--- src/rtl/cve2_mem_arbiter.sv ---
// rtl/cve2_mem_arbiter.sv - shares one OBI memory port between instruction fetch and LSU
// Define CVE2_ARB_RR_EN for round-robin arbitration; default is fixed data-over-instr priority.
module cve2_mem_arbiter #(
   parameter  int MaxOutstanding = 2,
   localparam int CntW           = $clog2(MaxOutstanding + 1)
) (
   input  logic            clk_i,
   input  logic            rst_ni,
   input  logic            instr_req_i,
   input  logic [31:0]     instr_addr_i,
   output logic            instr_gnt_o,
   output logic            instr_rvalid_o,
   output logic [31:0]     instr_rdata_o,
   output logic            instr_err_o,
   input  logic            data_req_i,
   input  logic            data_we_i,
   input  logic [3:0]      data_be_i,
   input  logic [31:0]     data_addr_i,
   input  logic [31:0]     data_wdata_i,
   output logic            data_gnt_o,
   output logic            data_rvalid_o,
   output logic [31:0]     data_rdata_o,
   output logic            data_err_o,
   output logic            mem_req_o,
   output logic            mem_we_o,
   output logic [3:0]      mem_be_o,
   output logic [31:0]     mem_addr_o,
   output logic [31:0]     mem_wdata_o,
   input  logic            mem_gnt_i,
   input  logic            mem_rvalid_i,
   input  logic [31:0]     mem_rdata_i,
   input  logic            mem_err_i,
   output logic [CntW-1:0] outstanding_o
);

   localparam logic [0:0] IDLE   = 1'b0;
   localparam logic [0:0] LOCKED = 1'b1;

   logic [0:0]                state_q, state_d;
   logic                      lock_src_q;
   logic [MaxOutstanding-1:0] src_q, src_d;
   logic [CntW-1:0]           cnt_q, cnt_d, wr_idx;
   logic                      full, sel, lock_hold, rr_pick, push, pop, head;

`ifdef CVE2_ARB_RR_EN
   // Source of the most recent grant; reset as instr so data wins the first tie.
   logic last_q;
   always_ff @(posedge clk_i or negedge rst_ni) begin
      if (!rst_ni) begin
         last_q <= 1'b0;
      end else if (push) begin
         last_q <= sel;
      end
   end
   assign rr_pick = ~last_q;
`else
   assign rr_pick = 1'b1;
`endif

   assign full      = (cnt_q == CntW'(MaxOutstanding));
   assign lock_hold = (state_q == LOCKED) && (lock_src_q ? data_req_i : instr_req_i);

   // sel: 1 = data, 0 = instr
   always_comb begin
      sel = data_req_i;
      if (lock_hold) begin
         sel = lock_src_q;
      end else if (instr_req_i && data_req_i) begin
         sel = rr_pick;
      end
   end

   assign mem_req_o   = (instr_req_i | data_req_i) & ~full;
   assign mem_we_o    = sel ? data_we_i : 1'b0;
   assign mem_be_o    = sel ? data_be_i : 4'hF;
   assign mem_addr_o  = sel ? data_addr_i : instr_addr_i;
   assign mem_wdata_o = sel ? data_wdata_i : 32'h0;

   assign push        = mem_req_o & mem_gnt_i;
   assign instr_gnt_o = push & ~sel;
   assign data_gnt_o  = push & sel;

   // Responses with nothing outstanding are dropped rather than routed.
   assign pop  = mem_rvalid_i & (cnt_q != '0);
   assign head = src_q[0];

   assign instr_rvalid_o = pop & ~head;
   assign instr_rdata_o  = (pop & ~head) ? mem_rdata_i : 32'h0;
   assign instr_err_o    = pop & ~head & mem_err_i;
   assign data_rvalid_o  = pop & head;
   assign data_rdata_o   = (pop & head) ? mem_rdata_i : 32'h0;
   assign data_err_o     = pop & head & mem_err_i;

   assign wr_idx = cnt_q - CntW'(pop);
   assign cnt_d  = cnt_q + CntW'(push) - CntW'(pop);

   always_comb begin
      src_d = pop ? (src_q >> 1) : src_q;
      for (int i = 0; i < MaxOutstanding; i++) begin
         if (push && (wr_idx == CntW'(i))) begin
            src_d[i] = sel;
         end
      end
   end

   // A dropped locked request simply falls through to re-arbitration here.
   always_comb begin
      state_d = (mem_req_o && !mem_gnt_i) ? LOCKED : IDLE;
   end

   always_ff @(posedge clk_i or negedge rst_ni) begin
      if (!rst_ni) begin
         state_q    <= IDLE;
         lock_src_q <= 1'b0;
         src_q      <= '0;
         cnt_q      <= '0;
      end else begin
         state_q    <= state_d;
         lock_src_q <= sel;
         src_q      <= src_d;
         cnt_q      <= cnt_d;
      end
   end

   assign outstanding_o = cnt_q;

   always @(posedge clk_i) begin
      if (rst_ni) begin
         assert (!((state_q == LOCKED) && !lock_hold))
            else $warning("arbiter: locked requester withdrew its request");
         assert (!(mem_rvalid_i && (cnt_q == '0)))
            else $warning("arbiter: response with no outstanding transaction");
      end
   end

endmodule

--- config.mk ---
export PLATFORM = asap7
export DESIGN_NAME = cve2_mem_arbiter
export DESIGN_NICKNAME = d
export VERILOG_FILES = /design/src/rtl/cve2_mem_arbiter.sv
export SDC_FILE = /design/constraint.sdc
export NUM_CORES = 1
export LEC_CHECK = 0
export ABC_AREA = 1
export BUFFER_PORTS_ARGS = -buffer_cell BUFx2_ASAP7_75t_R
export CAP_MARGIN = 20
export CORE_ASPECT_RATIO = 0.5
export CORE_MARGIN = 1
export CORE_UTILIZATION = 32
export CORNER = BC
export DETAILED_ROUTE_END_ITERATION = 12
export GPL_TIMING_DRIVEN = 0
export PLACE_DENSITY = 0.85
export SETUP_SLACK_MARGIN = 2.0
export SLEW_MARGIN = 15
export SYNTH_ARGS = -nofsm -noshare
export SYNTH_HDL_FRONTEND = slang
export SYNTH_SLANG_ARGS = --single-unit
--- constraint.sdc ---
# times in ps, capacitances in fF
create_clock -name clk_i -period 228 [get_ports clk_i]
set_clock_uncertainty 10 [all_clocks]
set_input_delay 22.8 -clock clk_i [delete_from_list [all_inputs] [get_ports clk_i]]
set_output_delay 22.8 -clock clk_i [all_outputs]
set_load 2 [all_outputs]
======== Word level (Yosys, flattened, before mapping) ========
Cells that the tools add are included.
storage, ports and cells
  input bits .............................. 140
  word-level logic and storage cells ...... 46
  output and inout bits ................... 142
  bits in registers ....................... 6
cells by class
  $add $sub $neg .......................... 3
  bitwise gates (word level) .............. 13
  reduce and logical (&&, ||, !) cells .... 10
  equal/unequal tests ..................... 2
  mux-type cells .......................... 13
operator list
  operator                                       count
  two-way mux 32 bit                             4
  bitwise AND 1 bit                              9
  two-way mux 1 bit                              7
  nonzero test 2 bit                             3
  logical AND 1 bit                              5
  two-way mux 4 bit                              1
  subtractor 2 x 1 -> 2 bit                      2
  inverter 1 bit                                 3
  adder 2 x 1 -> 2 bit                           1
  == test 2 x 1 -> 1 bit, second input constant  1
  == test 2 bit, second input constant           1
  logical NOT 2 bit                              1
  two-way mux 2 bit                              1
  logical NOT 1 bit                              1
  OR 1 bit                                       1

======== Longest topological paths before layout ========
Gate-level depths: netlist of run 1.
  depth after elaboration ................. 6
  gate-level depth with buffers ........... 7
  depth with buffers taken out ............ 7

======== Worst setup path before layout of run 1 ========
OpenSTA, ideal clock, no wires.
  kind .................................... register to output
  start point ............................. register cnt_q[0] (netlist: outstanding_o[0])
  end point ............................... output data_rdata_o[0]
  buffers on the path ..................... 1
  cell stages (with the launch flop) ...... 5
  arrival ................................. 148.2 ps
  required time ........................... 195.2 ps
  path slack .............................. 47.0 ps
  cell sequence ........................... DFFASRHQNx1 -> AO21x2 -> NOR2x1 -> BUFx3 -> AND2x2
between the ends
  longest elaborated chain between the ends .. 4
RTL lines
  element                 line  text
  from (decl)             42    logic [CntW-1:0] cnt_q, cnt_d, wr_idx;
  from (signal assigned)  121   cnt_q <= cnt_d;
  nonzero test 2 bit      84    assign pop = mem_rvalid_i & (cnt_q != '0);
  bitwise AND 1 bit       84
  bitwise AND 1 bit       91    assign data_rdata_o = (pop & head) ? mem_rdata_i : 32'h0;
  two-way mux 32 bit      91
  to (decl)               22    output logic [31:0] data_rdata_o,
Every way passes these cells.

======== Worst setup path in the final report of run 1 ========
  start point ............................. register cnt_q[0] (netlist: outstanding_o[0])
  end point ............................... output data_rdata_o[7]
The elaborated chain is that of the path after synthesis.

==> impl_metrics.csv, run 1 <==
group,metric,value,unit
timing,period_share,98.0,%
power_and_ir_drop,seq_power_share,8.7,%
clock_network,htreeDepth,1,
synthesis,seq_area_frac_synth,9.72,%
floorplan,start_util,32.7,%
final_layout,syn_to_final_growth,98.9,%
power_and_ir_drop,total_power,0.000685,W
final_layout,antenna_cells,0,
worst_setup_path,path_max_fanout,10,
timing,finalSetupTns,0,ps
placement,gp_congestion,0.633,
clock_network,numCtsBuffers,3,
clock_network,root_buffer,"BUFx4",
synthesis,avgSynthCellArea,0.0967,um2
power_and_ir_drop,swShare,44.0,%
routing,first_pass_iters,3,
timing,hold_slack,1.39,ps
timing,finalWorstSetupSlack,4.57,ps
clock_network,clock-sinks,6,
placement,dpl.hpwl,1.03,mm
final_layout,filler_cell_count,427,
power_and_ir_drop,p_sw,0.000301,W
clock_network,clk_latency,34,ps
final_layout,drive_gt1_share,73.5,%
power_and_ir_drop,intPower,0.000383,W
timing,worstMarginPinSlew,45.3,ps
routing,vias,3569,
floorplan,die_x,14.1,um
placement,pre_cts_slack,22.2,ps
routing,wl,1.15,mm
routing,drt_iter0_drc,75,
run_status,status,"finished, final reports clean",
grt,grt_pass1_vias,3486,
synthesis,yosys_warnings,1,
floorplan,std_cell_rows,22,
worst_setup_path,r2r_cells,8,
final_layout,layout.cells.most_common,"BUFx2",
run,max-cap-violations,0,
grt,grt_start_max_net_pins,11,
synthesis,synth_seq_cells,6,
floorplan,boundaryPins,282,
timing,relSlewSlack,85.9,%
routing,ant_nets,0,
min_path,holdPathStages,3,
power_and_ir_drop,vdd_drop_max,0.00404,V
power_and_ir_drop,combPwrFrac,84.6,%
worst_setup_path,worstPathRequired,195,ps
timing,finalMaxSlewViolations,0,
floorplan,die_h,8.05,um
synthesis,netlist_area,23.4,um2
timing,max_freq,4.48,GHz
clock_network,clkTransAtPathRegs,9,ps
grt,grt.overflow.total,0,
worst_setup_path,path_class,"flop to output port",
timing,rsz0062_at_grt,"true",
worst_setup_path,crit_path_start_kind,"flop",
worst_setup_path,endpoint_kind,"output port",
routing,wl_per_cell,1.98,um
timing,setup_viol,0,
clock_network,clockBufferDepth,2,
timing,report.final.hold_viol_count,0,
floorplan,die-area,113,um2
grt,grt_pass1_wl,1.70,mm
floorplan,core_region_area,71.5,um2
power_and_ir_drop,cellPowerDensity,14700,nW/um2
power_and_ir_drop,clkPwrFrac,6.6,%
final_layout,finish.utilization,65.1,%
final_layout,nNetsFinal,681,
worst_setup_path,arrival,191,ps
routing,vias_per_cell,6.12,
synthesis,netlist_instances,242,
placement,port_buffers,281,
timing,period_needed,223,ps
power_and_ir_drop,leakage,32.6,nW
final_layout,layout.cells.most_common_list,"BUFx2 (298), AND2x2 (67), AND3x1 (67)",
grt,track_usage,11.6,%
routing,route.detailed.drc,0,
clock_network,tritoncts,"done",
min_path,hp-class,"input pin to flop",
synthesis,synth.distinct_cells,22,
[per-layer routing]
layer	vias up	track usage, %	wire length (um)
M1	1387	-	-
M2	1565	22.2	344
M3	375	19.6	453
M4	242	4.53	146
M5	0	11.7	209
M6	0	0	0
M7	-	0	0
[power by group through the flow]
stage | clock network, W | logic [W] | registers (W)
after floorplan | 0 | 0.000343 | 0.0000687
final | 0.0000455 | 0.000579 | 0.0000597
after global routing | 0.0000473 | 0.000599 | 0.0000604
after global placement | 0 | 0.000552 | 0.0000699
after detailed placement | 0 | 0.000555 | 0.0000701
after CTS | 0.0000456 | 0.000577 | 0.0000595
[synth_stat cells, drive strengths merged]
| cell | count | area share [%] |
|---|---|---|
| OAI21 | 5 | 2.5 |
| OR3 | 1 | 0.44 |
| BUF | 24 | 10 |
| NAND2 | 12 | 5.2 |
| XNOR2 | 1 | 0.69 |
| TIEHI | 1 | 0.19 |
| AO21 | 33 | 12 |
| NAND3 | 2 | 1.4 |
| AND3 | 67 | 25 |
| DFFASRHQN | 6 | 9.7 |
| AND2 | 67 | 25 |
| INV | 11 | 2.3 |
| OR2 | 4 | 1.5 |
| NOR2 | 7 | 2.9 |
| AOI21 | 1 | 0.50 |
[what timing repair did]
action,CTS,global route
gates cloned,0,1
pin swaps,0,4
hold buffers,4,0
resized for setup,0,2
setup buffers,2,1
endpoints found under the hold margin,7,0
endpoints found under the setup margin,58,20
[logic make-up after synthesis]
group / count (synthesis) / synth area share, %
AOI/OAI and AO/OA: 39 / 15.4
xor gates and xnor gates: 1 / 0.685
buffers and inverters: 35 / 12.5
DFF: 6 / 9.72
other: 1 / 0.187
and+or+nand+nor: 160 / 61.5
[flip-flops by register name, summed over array words and instances (netlist names)]
signal	flops
outstanding_o	2
src_q	2
lock_src_q	1
state_q	1
[path summary, 6_finish.rpt]
kind | to | startpoint | slack (ps)
max | data_rdata_o[7] | outstanding_o[0] | 5
min | state_q | mem_gnt_i | 1
max reg2reg | src_q[1] | lock_src_q | 59
min reg2reg | src_q[1] | src_q[1] | 31
max in group asynchronous | lock_src_q | rst_ni | 187
min in group asynchronous | outstanding_o[0] | rst_ni | 10
[critical path, cell delays in order, from the launching register on]
cell,delay (ps)
DFFASRHQNx1,43
AO21x2,26
NOR2x1,24
BUFx3,27
AND2x2,18
BUFx2,15
[cell type report]
class / count / area [um2] / share of cell area, %
plain buffers: 24 / 2.62 / 5.64
clock buffers: 3 / 0.306 / 0.658
inverters: 11 / 0.539 / 1.16
multi-input cells: 200 / 18.2 / 39.0
flip-flops and latches: 6 / 2.27 / 4.89
well taps: 44 / 1.28 / 2.76
tie cells: 6 / 0.262 / 0.564
repair buffers: 289 / 21.1 / 45.3
[through the flow]
step           cells  instance area, um2
2_1_floorplan    247                23.6
3_3_place_gp     572                45.4
3_5_place_dp     572                45.4
4_1_cts          581                46.2
5_1_grt          583                46.6
6_report         583                46.6
(Power assumes the default switching activity.)
==> run 2: changes to the inputs <==
--- a/config.mk
+++ b/config.mk
@@ -13,7 +13,7 @@
 export CORE_UTILIZATION = 32
 export CORNER = BC
 export DETAILED_ROUTE_END_ITERATION = 12
-export GPL_TIMING_DRIVEN = 0
+export GPL_TIMING_DRIVEN = 1
 export PLACE_DENSITY = 0.85
 export SETUP_SLACK_MARGIN = 2.0
 export SLEW_MARGIN = 15
==> run 2 against run 1 <==
- the flow now finishes with violations (setup timing)
- fmax shrank 4.1%
- critical path depth up 1
- total power decreased by 3.5%
- sequential share of layout area rose by 0.18 points
- critical path type unchanged
- critical endpoint is now mem_addr_o[30]
- largest power group unchanged
==> impl_metrics.csv, run 2 (same netlist as run 1, synthesis figures left out) <==
group,metric,value,unit
power_and_ir_drop,cellPowerDensity,14700,nW/um2
placement,port_buffers,281,
routing,first_pass_iters,4,
clock_network,clock-sinks,6,
worst_setup_path,arrival,200,ps
clock_network,clockBufferDepth,2,
worst_setup_path,crit_path_start_kind,"flop",
power_and_ir_drop,vdd_drop_max,0.00467,V
worst_setup_path,slowest_delay,38,ps
floorplan,die-area,113,um2
timing,worstMarginPinSlew,83.0,ps
worst_setup_path,rr_startpoint,"lock_src_q",
final_layout,multiInputGateArea,18.2,um2
clock_network,htreeDepth,1,
routing,wl,1.12,mm
floorplan,start_util,32.7,%
clock_network,clk_latency,33,ps
routing,wl_m4,128,um
min_path,holdPathStages,3,
timing,finalWorstSetupSlack,-5.09,ps
routing,drt-m2-wl,327,um
final_layout,layout.cells.most_common_list,"BUFx2 (285), AND2x2 (67), AND3x1 (67)",
timing,setup_viol,4,
worst_setup_path,endpoint_kind,"output port",
timing,rsz0062_at_grt,"true",
timing,finalMaxSlewViolations,0,
timing,period_share,102,%
final_layout,syn_to_final_growth,91.8,%
grt,grt_pass1_vias,3341,
final_layout,drive_gt1_share,72.5,%
clock_network,root_buffer,"BUFx4",
timing,hold_slack,1.71,ps
worst_setup_path,path_max_fanout,50,
power_and_ir_drop,total_power,0.000661,W
final_layout,layout.cells.most_common,"BUFx2",
clock_network,cts_setup_buffers,0,
timing,finalSetupTns,-11.6,ps
worst_setup_path,reg2reg_slack,58,ps
worst_setup_path,crit_slowest_cell,"DFFASRHQNx1",
power_and_ir_drop,leakage,30.9,nW
run_status,status,"finished with violations",
run_status,violations,"setup timing",
worst_setup_path,worstPathRequired,195,ps
placement,dpl.hpwl,981,um
worst_setup_path,reg2reg_to,"src_q[0]",
timing,max_freq,4.29,GHz
routing,vias,3483,
worst_setup_path,path_cells,"INVx1, OR3x2, BUFx12f, AND3x1, AO21x1, BUFx2",
worst_setup_path,path_class,"flop to output port",
floorplan,die_h,8.05,um
grt,track_usage,11.3,%
routing,wl_per_cell,1.99,um
floorplan,core_region_area,71.5,um2
routing,ant_nets,0,
routing,vias_per_cell,6.18,
grt,grt.overflow.total,0,
floorplan,std_cell_rows,22,
worst_setup_path,r2r_cells,7,
run,max-cap-violations,0,
clock_network,clkTransAtPathRegs,8,ps
timing,report.final.hold_viol_count,0,
grt,grt_start_max_net_pins,59,
timing,period_needed,233,ps
floorplan,boundaryPins,282,
clock_network,numCtsBuffers,3,
worst_setup_path,crit_end,"mem_addr_o[30]",
routing,m3_length,457,um
final_layout,nNetsFinal,662,
routing,drt_iter0_drc,128,
worst_setup_path,critPathLaunch,"lock_src_q",
final_layout,antenna_cells,0,
min_path,hp-class,"input pin to flop",
final_layout,filler_cell_count,439,
final_layout,ff_latch_area,2.27,um2
clock_network,tritoncts,"done",
timing,relSlewSlack,74.1,%
floorplan,die_x,14.1,um
routing,route.detailed.drc,0,
grt,grt_pass1_wl,1.64,mm
placement,gp_congestion,0.629,
## run 2: changes by cell type in the layout (fill, tap and decap cells not counted)
cell    delta
BUFx3      -3
BUFx6f     -4
BUFx2     -13
BUFx4f     +1
## run 2: area by class of cell
type	count	share of cell area [%]
tie	6	0.585
tap	44	2.86
clock buffer	3	0.682
timing repair buffer	294	49.2
inverter	11	1.20
sequential	6	5.07
multi-input combinational	200	40.4
## run 2: metal layers
| layer | track usage [%] | vias up | share of wire [%] |
|---|---|---|---|
| M7 | 0 | - | 0 |
| M6 | 0 | 0 | 0 |
| M5 | 12.1 | 0 | 19 |
| M4 | 4.71 | 245 | 11 |
| M3 | 19.4 | 370 | 41 |
| M2 | 20.7 | 1519 | 29 |
| M1 | - | 1349 | - |
## run 2: how the worst min path moves through the flow
stage	startpoint	to	slack, ps
2_1_floorplan	rst_ni	lock_src_q	-4
3_3_place_gp	rst_ni	outstanding_o[1]	17
3_5_place_dp	rst_ni	src_q[0]	17
4_1_cts	mem_gnt_i	state_q	1
5_1_grt	mem_gnt_i	state_q	2
6_report	mem_gnt_i	state_q	2
## run 2: where the power goes
part,switching (W),internal [W]
Sequential,0.00000819,0.0000517
Clock,0.0000132,0.0000312
Combinational,0.000273,0.000283
Total,0.000295,0.000366
## run 2: worst max-delay path: cells and delay by family, from the launching register on
kind	cells	cell delay [ps]
DFF	1	38
buffers and inverters	3	40
AOI/OAI and AO/OA	1	16
and+or+nand+nor	2	51
## run 2: per-stage QoR
step	cell area [um2]	util [%]	setup WS, ps	instances
floorplan	23.6	-	47.0	247
global placement	44.0	61.5	41.7	557
detailed placement	44.0	61.5	39.5	557
CTS	44.6	62.4	3.90	564
global route	44.9	62.7	1.55	564
finish	44.9	62.7	-5.09	564
## run 2: timing repair
item,CTS,global route
hold buffers,4,0
setup endpoints to repair,0,16
hold endpoints to repair,7,0
gates resized for setup,0,4
==> run 3: changes to the inputs <==
--- a/config.mk
+++ b/config.mk
@@ -5,7 +5,6 @@
 export SDC_FILE = /design/constraint.sdc
 export NUM_CORES = 1
 export LEC_CHECK = 0
-export ABC_AREA = 1
 export BUFFER_PORTS_ARGS = -buffer_cell BUFx2_ASAP7_75t_R
 export CAP_MARGIN = 20
 export CORE_ASPECT_RATIO = 0.5
@@ -14,8 +13,10 @@
 export CORNER = BC
 export DETAILED_ROUTE_END_ITERATION = 12
 export GPL_TIMING_DRIVEN = 1
-export PLACE_DENSITY = 0.85
+export HOLD_SLACK_MARGIN = 10.0
+export PLACE_DENSITY = 0.86
 export SETUP_SLACK_MARGIN = 2.0
+export SKIP_CTS_REPAIR_TIMING = 1
 export SLEW_MARGIN = 15
 export SYNTH_ARGS = -nofsm -noshare
 export SYNTH_HDL_FRONTEND = slang
==> run 3 against run 2 <==
- worst hold slack improved by 9.5 ps
- the flow still finishes with violations (setup timing)
- highest routed layer unchanged
- first-iteration DRC count shrank 60%
- clock power hardly changed
- die area is 2.3% lower
- design area rose by 2.4%
- area after synthesis down 2.8%
- synthesized cell count fell by 5.4%
- sequential share of layout area shrank 0.12 points
- routed wire length is 2.6% lower
==> impl_metrics.csv, run 3 <==
group,metric,value,unit
run,max-cap-violations,0,
routing,wl,1.09,mm
clock_network,tritoncts,"done",
clock_network,clockBufferDepth,2,
worst_setup_path,endpoint_kind,"output port",
synthesis,synth_top_cell_area_share,51.5,%
routing,m3_length,442,um
worst_setup_path,path_max_fanout,27,
worst_setup_path,worstPathRequired,195,ps
synthesis,yosys_warnings,1,
routing,wl_per_cell,1.96,um
placement,placed_area,43.3,um2
floorplan,die_h,7.96,um
worst_setup_path,arrival,198,ps
grt,grt_pass1_vias,3240,
final_layout,layout.cells.most_common,"BUFx2",
worst_setup_path,slowest_delay,38,ps
synthesis,ys.flop_type,"DFFASRHQNx1",
synthesis,synth_top_area_cell,"AND2x2",
grt,track_usage,10.6,%
run_status,status,"finished with violations",
final_layout,final_area,46.0,um2
final_layout,nNetsFinal,659,
final_layout,layout.cells.most_common_list,"BUFx2 (261), AND2x2 (128), AO21x2 (32)",
routing,first_pass_iters,3,
routing,wl_m4,140,um
power_and_ir_drop,swShare,41.6,%
final_layout,antenna_cells,0,
timing,period_needed,231,ps
floorplan,std_cell_rows,21,
synthesis,avgSynthCellArea,0.0993,um2
power_and_ir_drop,total_power,0.000711,W
power_and_ir_drop,seq_power_share,9.7,%
timing,finalMaxSlewViolations,0,
routing,drt_iter0_drc,51,
timing,finalWorstSetupSlack,-2.80,ps
synthesis,synth_common_cells,"AND2x2 (134), AO21x2 (32), BUFx3 (7), BUFx6f (7), INVx1 (7)",
power_and_ir_drop,cellPowerDensity,15500,nW/um2
clock_network,clock-sinks,6,
worst_setup_path,crit_path_start_kind,"flop",
timing,report.final.hold_viol_count,0,
placement,dpl.hpwl,940,um
placement,port_buffers,281,
power_and_ir_drop,vdd_drop_max,0.00600,V
power_and_ir_drop,clkPwrFrac,6.3,%
grt,grt.overflow.total,0,
timing,relSlewSlack,88.0,%
floorplan,core_region_area,67.4,um2
min_path,hp-class,"input pin to flop",
synthesis,synth.most_common_cell,"AND2x2",
power_and_ir_drop,leakage,33.7,nW
synthesis,synth.distinct_cells,23,
clock_network,root_buffer,"BUFx4",
floorplan,die-area,111,um2
final_layout,filler_cell_count,380,
worst_setup_path,crit_family,"simple AND/OR/NAND/NOR gates",
timing,max_freq,4.33,GHz
timing,hold_slack,11.2,ps
timing,setup_viol,13,
synthesis,netlist_area,22.7,um2
routing,ant_nets,0,
clock_network,clk_latency,34,ps
grt,grt_start_max_net_pins,55,
final_layout,drive_gt1_share,93.2,%
clock_network,clkTransAtPathRegs,8,ps
clock_network,htreeDepth,1,
run_status,violations,"setup timing",
floorplan,boundaryPins,282,
synthesis,synth_seq_cells,6,
floorplan,start_util,33.8,%
routing,route.detailed.drc,0,
grt,grt_pass1_wl,1.51,mm
timing,worstMarginPinSlew,38.5,ps
timing,period_share,101,%
worst_setup_path,path_cells,"INVx1, OR3x1, NAND2x2, INVx8, AND2x2, AO21x2, BUFx2",
routing,vias,3348,
worst_setup_path,path_class,"flop to output port",
placement,gp_congestion,0.586,
power_and_ir_drop,combPwrFrac,84.1,%
final_layout,syn_to_final_growth,102,%
worst_setup_path,crit_slowest_cell,"DFFASRHQNx1",
synthesis,seq_area_frac_synth,10.0,%
routing,drt-m2-wl,309,um
synthesis,netlist_instances,229,
worst_setup_path,cp_num_buf_inv,3,
power_and_ir_drop,p_sw,0.000296,W
synthesis,synth_area_leaders,"AND2x2 (52%), AO21x2 (14%), DFFASRHQNx1 (10%)",
power_and_ir_drop,intPower,0.000415,W
timing,rsz0062_at_grt,"true",
synthesis,synthArstFlopShare,100,%
routing,vias_per_cell,5.99,
floorplan,die_x,13.9,um
clock_network,numCtsBuffers,3,
[run 3: cell types whose count changed after synthesis, sizes merged, moves of 4 or more]
cell   before  now
AND2       67  134
BUF        24   19
NOR2        7    3
AND3       67    4
OAI21       5    1
NAND2      12    4
[run 3: final timing paths]
path                                        to  cells after the start         from  slack (ps)
worst max register to register        src_q[1]                      7   lock_src_q          50
worst max-delay path            mem_addr_o[12]                      7   lock_src_q          -3
worst min-delay path                   state_q                      3  instr_req_i          11
max in group asynchronous              state_q                      5       rst_ni         175
worst min register to register        src_q[1]                      2     src_q[1]          45
min in group asynchronous             src_q[0]                      5       rst_ni          22
[run 3: per-stage QoR]
step / std cells / setup TNS, ps / utilization (%) / worst slack [ps]
after floorplan: 234 / 0 / - / 50.0
after global placement: 543 / 0 / 64.3 / 16.8
after detailed placement: 543 / 0 / 64.3 / 16.0
after CTS: 546 / -904 / 64.7 / -19.9
after global routing: 559 / -174 / 68.2 / -5.79
final: 559 / -16.1 / 68.2 / -2.80
[run 3: cell type report]
type / count / area, um2 / share of cell area (%)
timing repair buffer: 297 / 22.8 / 49.7
multi-input combinational: 194 / 18.3 / 39.9
sequential: 6 / 2.27 / 4.95
tap: 42 / 1.22 / 2.66
inverter: 9 / 0.525 / 1.14
clock buffer: 3 / 0.306 / 0.666
tie: 6 / 0.262 / 0.571
timing repair inverter: 2 / 0.190 / 0.412
[run 3: kinds of logic after synthesis]
group	synth area share, %
other	0.192
xor gates and xnor gates	0.705
AOI/OAI and AO/OA	19.7
DFF	10.0
and+or+nand+nor	58.7
buffers and inverters	10.8
[run 3: worst min-delay path, cell delays in order]
cell    delay [ps]
BUFx2           13
OR2x2           18
AND3x1          12
[run 3: power groups by stage]
stage | Sequential, W | Clock, W | Combinational (W)
final | 0.0000686 | 0.0000446 | 0.000598
after global routing | 0.0000693 | 0.0000467 | 0.000621
after CTS | 0.0000723 | 0.0000449 | 0.000569
after detailed placement | 0.0000727 | 0 | 0.000568
after global placement | 0.0000729 | 0 | 0.000564
after floorplan | 0.0000692 | 0 | 0.000368
[run 3: per-layer routing]
layer,track usage [%],part of all wire (%)
M6,0,0
M2,19.3,28
M3,19.9,40
M4,4.28,13
M5,9.41,18
M7,0,0
